===== config.mk =====
export PLATFORM = ihp-sg13g2
export DESIGN_NAME = pipe_ctrl
export DESIGN_NICKNAME = d
export VERILOG_FILES = /design/src/rtl/pipe_ctrl.sv
export SDC_FILE = /design/constraint.sdc
export NUM_CORES = 1
export LEC_CHECK = 0
export BUFFER_PORTS_ARGS = -buffer_cell sg13g2_buf_2
export CORE_AREA = 20 20 83 86
export CTS_CLUSTER_DIAMETER = 100
export DETAILED_ROUTE_END_ITERATION = 7
export DIE_AREA = 0 0 103 106
export GPL_ROUTABILITY_DRIVEN = 0
export HOLD_SLACK_MARGIN = 0.05
export PLACE_DENSITY = 0.69
export SLEW_MARGIN = 20
export SYNTH_ARGS = -nofsm -noshare
export SYNTH_HDL_FRONTEND = slang
export SYNTH_SLANG_ARGS = --single-unit
export TNS_END_PERCENT = 100

===== constraint.sdc =====
create_clock -name clk -period 1.6 [get_ports clk]
set_input_delay 0.16 -clock clk [delete_from_list [all_inputs] [get_ports clk]]
set_output_delay 0.16 -clock clk [all_outputs]
set_load 0.1 [all_outputs]

===== src/rtl/pipe_ctrl.sv =====
// Y86 pipeline hazard/stall controller with memory-wait timeout and halt FSM.
// Optional stall/bubble performance counters are enabled by defining PIPE_CTRL_PERF_EN.
module pipe_ctrl #(
  parameter int RW    = 4,
  parameter int NSRC  = 2,
  parameter int TMO   = 15,
  parameter int CNT_W = 16
) (
  input  logic                 clk,
  input  logic                 rst_n,
  input  logic [3:0]           D_icode,
  input  logic [3:0]           E_icode,
  input  logic [3:0]           M_icode,
  input  logic [NSRC*RW-1:0]   d_src,
  input  logic [RW-1:0]        E_dstM,
  input  logic                 e_cond,
  input  logic                 m_hlt,
  input  logic                 m_in_inst,
  input  logic                 m_in_mem,
  input  logic                 w_hlt,
  input  logic                 w_in_inst,
  input  logic                 w_in_mem,
  input  logic                 mem_ready,
  output logic                 F_stall,
  output logic                 D_stall,
  output logic                 E_stall,
  output logic                 M_stall,
  output logic                 W_stall,
  output logic                 D_bubble,
  output logic                 E_bubble,
  output logic                 M_bubble,
  output logic                 W_bubble,
  output logic                 halted,
  output logic                 mem_tmo
`ifdef PIPE_CTRL_PERF_EN
  ,
  output logic [CNT_W-1:0]     stall_cnt,
  output logic [CNT_W-1:0]     bub_cnt
`endif
);

  localparam logic [RW-1:0] RNONE = {RW{1'b1}};
  localparam logic [7:0]    TMO8  = 8'(TMO);

  typedef enum logic [1:0] {RUN, MWAIT, HALT} state_e;

  state_e     state_q;
  logic [7:0] wcnt_q;
  logic       halted_q, tmo_q;

  logic [NSRC-1:0] src_hit;
  logic m_memop, e_load, load_use, mispred, ret_any, m_exc, w_exc, mem_wait;
  logic [7:0] wcnt_inc;

  for (genvar k = 0; k < NSRC; k++) begin : g_src
    assign src_hit[k] = (d_src[k*RW +: RW] == E_dstM);
  end

  assign m_memop  = M_icode inside {4'h4, 4'h5, 4'h8, 4'h9, 4'hA, 4'hB};
  assign e_load   = E_icode inside {4'h5, 4'hB};
  assign load_use = e_load && (E_dstM != RNONE) && (|src_hit);
  assign mispred  = (E_icode == 4'h7) && !e_cond;
  assign ret_any  = (D_icode == 4'h9) || (E_icode == 4'h9) || (M_icode == 4'h9);
  assign m_exc    = m_hlt | m_in_inst | m_in_mem;
  assign w_exc    = w_hlt | w_in_inst | w_in_mem;
  // Once ready arrives in MWAIT the access is complete, so that cycle runs normally.
  assign mem_wait = !mem_ready && ((state_q == MWAIT) || m_memop);
  assign wcnt_inc = wcnt_q + 8'd1;

  always_ff @(posedge clk or negedge rst_n) begin
    if (!rst_n) begin
      state_q  <= RUN;
      wcnt_q   <= '0;
      halted_q <= 1'b0;
      tmo_q    <= 1'b0;
    end else begin
      case (state_q)
        RUN: begin
          if (w_exc) begin
            state_q  <= HALT;
            halted_q <= 1'b1;
          end else if (m_memop && !mem_ready) begin
            state_q <= MWAIT;
            wcnt_q  <= '0;
          end
        end
        MWAIT: begin
          if (w_exc) begin
            state_q  <= HALT;
            halted_q <= 1'b1;
          end else if (mem_ready) begin
            state_q <= RUN;
          end else begin
            wcnt_q <= wcnt_inc;
            if (wcnt_inc == TMO8) begin
              state_q  <= HALT;
              halted_q <= 1'b1;
              tmo_q    <= 1'b1;
            end
          end
        end
        HALT:    ;
        default: state_q <= RUN;
      endcase
    end
  end

  always_comb begin
    F_stall  = 1'b0;
    D_stall  = 1'b0;
    E_stall  = 1'b0;
    M_stall  = 1'b0;
    W_stall  = 1'b0;
    D_bubble = 1'b0;
    E_bubble = 1'b0;
    M_bubble = 1'b0;
    W_bubble = 1'b0;
    if (!rst_n) begin
      F_stall = 1'b0;
    end else if (state_q == HALT) begin
      F_stall = 1'b1;
      D_stall = 1'b1;
      E_stall = 1'b1;
      M_stall = 1'b1;
      W_stall = 1'b1;
    end else begin
      if (w_exc) begin
        W_stall = 1'b1;
      end else if (mem_wait) begin
        F_stall  = 1'b1;
        D_stall  = 1'b1;
        E_stall  = 1'b1;
        M_stall  = 1'b1;
        W_bubble = 1'b1;
      end else if (load_use) begin
        F_stall  = 1'b1;
        D_stall  = 1'b1;
        E_bubble = 1'b1;
      end else if (mispred) begin
        // A ret already in M is on the correct path and still needs fetch held.
        D_bubble = 1'b1;
        E_bubble = 1'b1;
        F_stall  = (M_icode == 4'h9);
      end else if (ret_any) begin
        F_stall  = 1'b1;
        D_bubble = 1'b1;
      end
      if (m_exc || w_exc) begin
        M_bubble = 1'b1;
        M_stall  = 1'b0;
      end
    end
  end

  assign halted  = halted_q;
  assign mem_tmo = tmo_q;

`ifdef PIPE_CTRL_PERF_EN
  logic [CNT_W-1:0] stall_cnt_q, bub_cnt_q;
  logic             any_bub;

  assign any_bub = D_bubble | E_bubble | M_bubble | W_bubble;

  always_ff @(posedge clk or negedge rst_n) begin
    if (!rst_n) begin
      stall_cnt_q <= '0;
      bub_cnt_q   <= '0;
    end else if (state_q != HALT) begin
      if (F_stall && !(&stall_cnt_q)) stall_cnt_q <= stall_cnt_q + CNT_W'(1);
      if (any_bub && !(&bub_cnt_q))   bub_cnt_q   <= bub_cnt_q + CNT_W'(1);
    end
  end

  assign stall_cnt = stall_cnt_q;
  assign bub_cnt   = bub_cnt_q;
`endif

endmodule


==> out/qor_table.md <==
| Result | Value | Unit |
| --- | --- | --- |
| Core region area | 3770 | um^2 |
| Avg Inst Size Synth | 13.7 | um^2 |
| CP Capture Type | output pin | - |
| Metal3 routed wirelength | 1.84 | mm |
| Number of placed I/O pins | 45 | - |
| Level count of the clock H-tree | 1 | - |
| Tightest Pin Transition | 257 | ps |
| Fraction of layout instances using a drive strength above 1 | 0.325 | - |
| Finished layout cell area | 2120 | um^2 |
| Later-pin clock latency in the skew report | 160 | ps |
| Final worst path period share | 0.875 | - |
| Reg-to-Reg End | wcnt_q[7]$_DFFE_PN0P_ | - |
| Final Critical Period | 1400 | ps |
| Routed wire length on Metal4 | 24 | um |
| Path depth of the worst reg2reg path | 5 | - |
| Instance area at placement | 2080 | um^2 |
| Die area | 10900 | um^2 |
| Final Hold Vio Count | 0 | - |
| Gate count of the mapped netlist | 122 | - |
| Library cell with the largest summed area after synthesis | sg13g2_dfrbpq_1 | - |
| Maximum single-stage delay on the critical path | 230 | ps |
| Router iterations before antenna repair | 4 | - |
| Post-CTS clock slew at the launch and capture registers of the worst setup and hold paths | 70 | ps |
| Post-detail-place hpwl | 3.38 | mm |
| Slowest cell on the critical path | sg13g2_buf_2 | - |
| Leading cell types by count after synthesis | sg13g2_o21ai_1 (16), sg13g2_dfrbpq_1 (12), sg13g2_nand2_1 (10), sg13g2_a21oi_1 (9) | - |
| Unrepaired setup endpoints after global routing | false | - |
| Metal4 GRT Util | 0 | - |
| Pwr/cell area | 357 | nW/um^2 |
| CTS root buf | sg13g2_buf_2 | - |
| Residual overflow from global routing | 0 | - |
| Setup TNS Final | 0 | ps |
| Required time worst endpoint | 1440 | ps |
| Worst clock skew | 7.03 | ps |
| DR vias/cell | 5.78 | - |
| Final nets | 205 | - |
| Initial antenna violation count | 0 | - |
| Effective utilization at floorplan | 0.444 | - |
| Number of cells in the design after placement | 166 | - |
| Final routed wire length divided by cell count | 23.5 | um |
| Residual antenna-violating net count after detailed routing | 0 | - |
| Most frequent cell after synthesis | sg13g2_o21ai_1 | - |
| Inserted Clock Buffers | 3 | - |
| Well-Tap Cells | 0 | - |
| Family with the most delay on the worst path | simple AND/OR/NAND/NOR gates | - |
| Arrival time worst endpoint | 1240 | ps |
| Number of antenna diodes | 0 | - |
| Nets in the synthesized netlist | 156 | - |
| Distinct cells, synth | 26 | - |
| Width of the die | 103 | um |
| Count of unresolved DRC violations after routing | 0 | - |
| Leakage power | 114 | nW |
| Crit Path Category | reg2out | - |
| Number of rows created at floorplan | 16 | - |
| Height of the chip | 106 | um |
| Maximum number of pins on one net before global-route repair | 9 | - |
| Global Route Metal2 Usage | 0.134 | - |
| Routed wire length | 3.97 | mm |
| Vias in the first global route | 1041 | - |
| Main flop type after synthesis | sg13g2_dfrbpq_1 | - |
| Type of the worst min-delay path | in2async | - |
| Count of yosys warnings during synthesis | 1 | - |
| Metal3 global-route usage | 0.0879 | - |
| Max-cap violations | 0 | - |
| DR iter-0 viols | 48 | - |
| Port buffer count | 44 | - |
| Peak Freq | 715 | MHz |
| Kind of launch point of the worst setup path | register | - |
| Cell area after synthesis | 1670 | um^2 |
| Number of fillers in the final layout | 215 | - |
| Top cell type's share of synthesized area | 0.351 | - |
| Global route hottest layer | Metal2 | - |
| Growth of design area from synthesis to finish | 26.4 | % |
| Overall fraction of global-route tracks in use | 0.0538 | - |
| Reg-to-reg critical path startpoint | state_q[1]$_DFFE_PN0P_ | - |
| Peak supply drop | 0.00296 | V |
| Highest net fanout along the worst path | 6 | - |
| Non-filler cells in the finished layout | 169 | - |
| Number of setup violations in the final report | 0 | - |
| Number of storage elements in the synthesis netlist | 12 | - |
| Wire length of the first global-routing pass | 6.42 | mm |
| Worst reg-to-reg setup slack | 550 | ps |
| Clock net sink count | 12 | - |
| Post-route Metal2 wirelength | 2.10 | mm |
| Bufs on Longest Clock Path | 2 | - |
| Pins over their fanout limit | 0 | - |
| Status | finished, final reports clean | - |
| Max transition margin | 0.897 | - |
| CP Buf/Inv Count | 1 | - |
| Vias after detailed routing | 977 | - |
| Number of pins exceeding their max-slew limit in the final report | 0 | - |
| Sequential cell area fraction in the yosys report | 0.351 | - |
| CTS tree | built | - |
| CP cell instances | nand2b_1 -> a21oi_2 -> a21oi_1 -> nor3_2 -> buf_2 | - |
| Synth top area cells | sg13g2_dfrbpq_1 (35%), sg13g2_o21ai_1 (8.7%), sg13g2_xnor2_1 (6.9%) | - |
-- cell families after synthesis --
family,synth area share
AO/OA/AOI/OAI,0.174
XOR/XNOR,0.0693
buffers and inverters,0.0401
flip-flops,0.351
AND/OR/NAND/NOR,0.365
-- layer usage --
layer   vias up  share of wire
Metal4        0         0.0060
Metal1      534              -
Metal2      433           0.53
Metal5        -              0
Metal3       10           0.46
-- state kept, by name (all words and copies together), names as in the netlist --
register  count
halted        1
mem_tmo       1
state_q       2
wcnt_q        8
-- power by group --
part	total, mW	internal (mW)	switching, mW
logic	0.240	0.0727	0.167
registers	0.423	0.414	0.00928
clock network	0.0940	0.0375	0.0564
-- final cells by class --
cell class,instances,area (um^2),area share
multi-input combinational,101,1050,0.496
sequential,12,588,0.278
timing repair buffer,46,414,0.195
inverter,7,38.1,0.0180
clock buffer,3,27.2,0.0129
-- worst max path at each step --
stage,from,cells past startpoint,to
detailed placement,M_icode[3],7,M_stall
floorplan,E_dstM[2],5,F_stall
global placement,M_icode[3],7,M_stall
CTS,state_q[1]$_DFFE_PN0P_,5,M_stall
finish,state_q[1]$_DFFE_PN0P_,5,M_stall
global route,state_q[0]$_DFFE_PN0P_,5,M_stall
-- timing repair --
item	in CTS	in global routing
setup buffers	0	0
setup endpoints to repair	0	1
hold buffers	0	0
resized for setup	0	1
-- placed cells by master (no fill, tap or decap) --
cell / n
sg13g2_or3_1: 2
sg13g2_nor2b_1: 7
sg13g2_nor4_2: 2
sg13g2_nand4_1: 3
sg13g2_xnor2_1: 8
sg13g2_and2_1: 1
sg13g2_nand3b_1: 3
sg13g2_inv_1: 7
sg13g2_a21oi_1: 8
sg13g2_a221oi_1: 2
sg13g2_buf_2: 47
sg13g2_or2_1: 4
sg13g2_nor3_2: 3
sg13g2_nand3_1: 3
sg13g2_nor2_1: 8
sg13g2_nand2_1: 10
sg13g2_and4_1: 2
sg13g2_and3_1: 1
sg13g2_or3_2: 2
sg13g2_nand2b_1: 7
sg13g2_nor3_1: 4
sg13g2_a22oi_1: 1
sg13g2_o21ai_1: 16
sg13g2_nor4_1: 1
sg13g2_a21oi_2: 1
sg13g2_dfrbpq_1: 12
sg13g2_a21o_1: 2
sg13g2_buf_1: 2
-- through the flow --
step / util / setup WS (ps) / hold slack (ps) / power [mW]
after floorplan: - / 122 / 257 / 0.596
after global placement: 0.552 / 256 / 272 / 0.665
after detailed placement: 0.552 / 230 / 275 / 0.670
after CTS: 0.560 / 92.0 / 218 / 0.761
after global routing: 0.561 / 88.8 / 214 / 0.787
final: 0.561 / 201 / 224 / 0.757
Note: power is estimated with default switching activity, not from simulation.
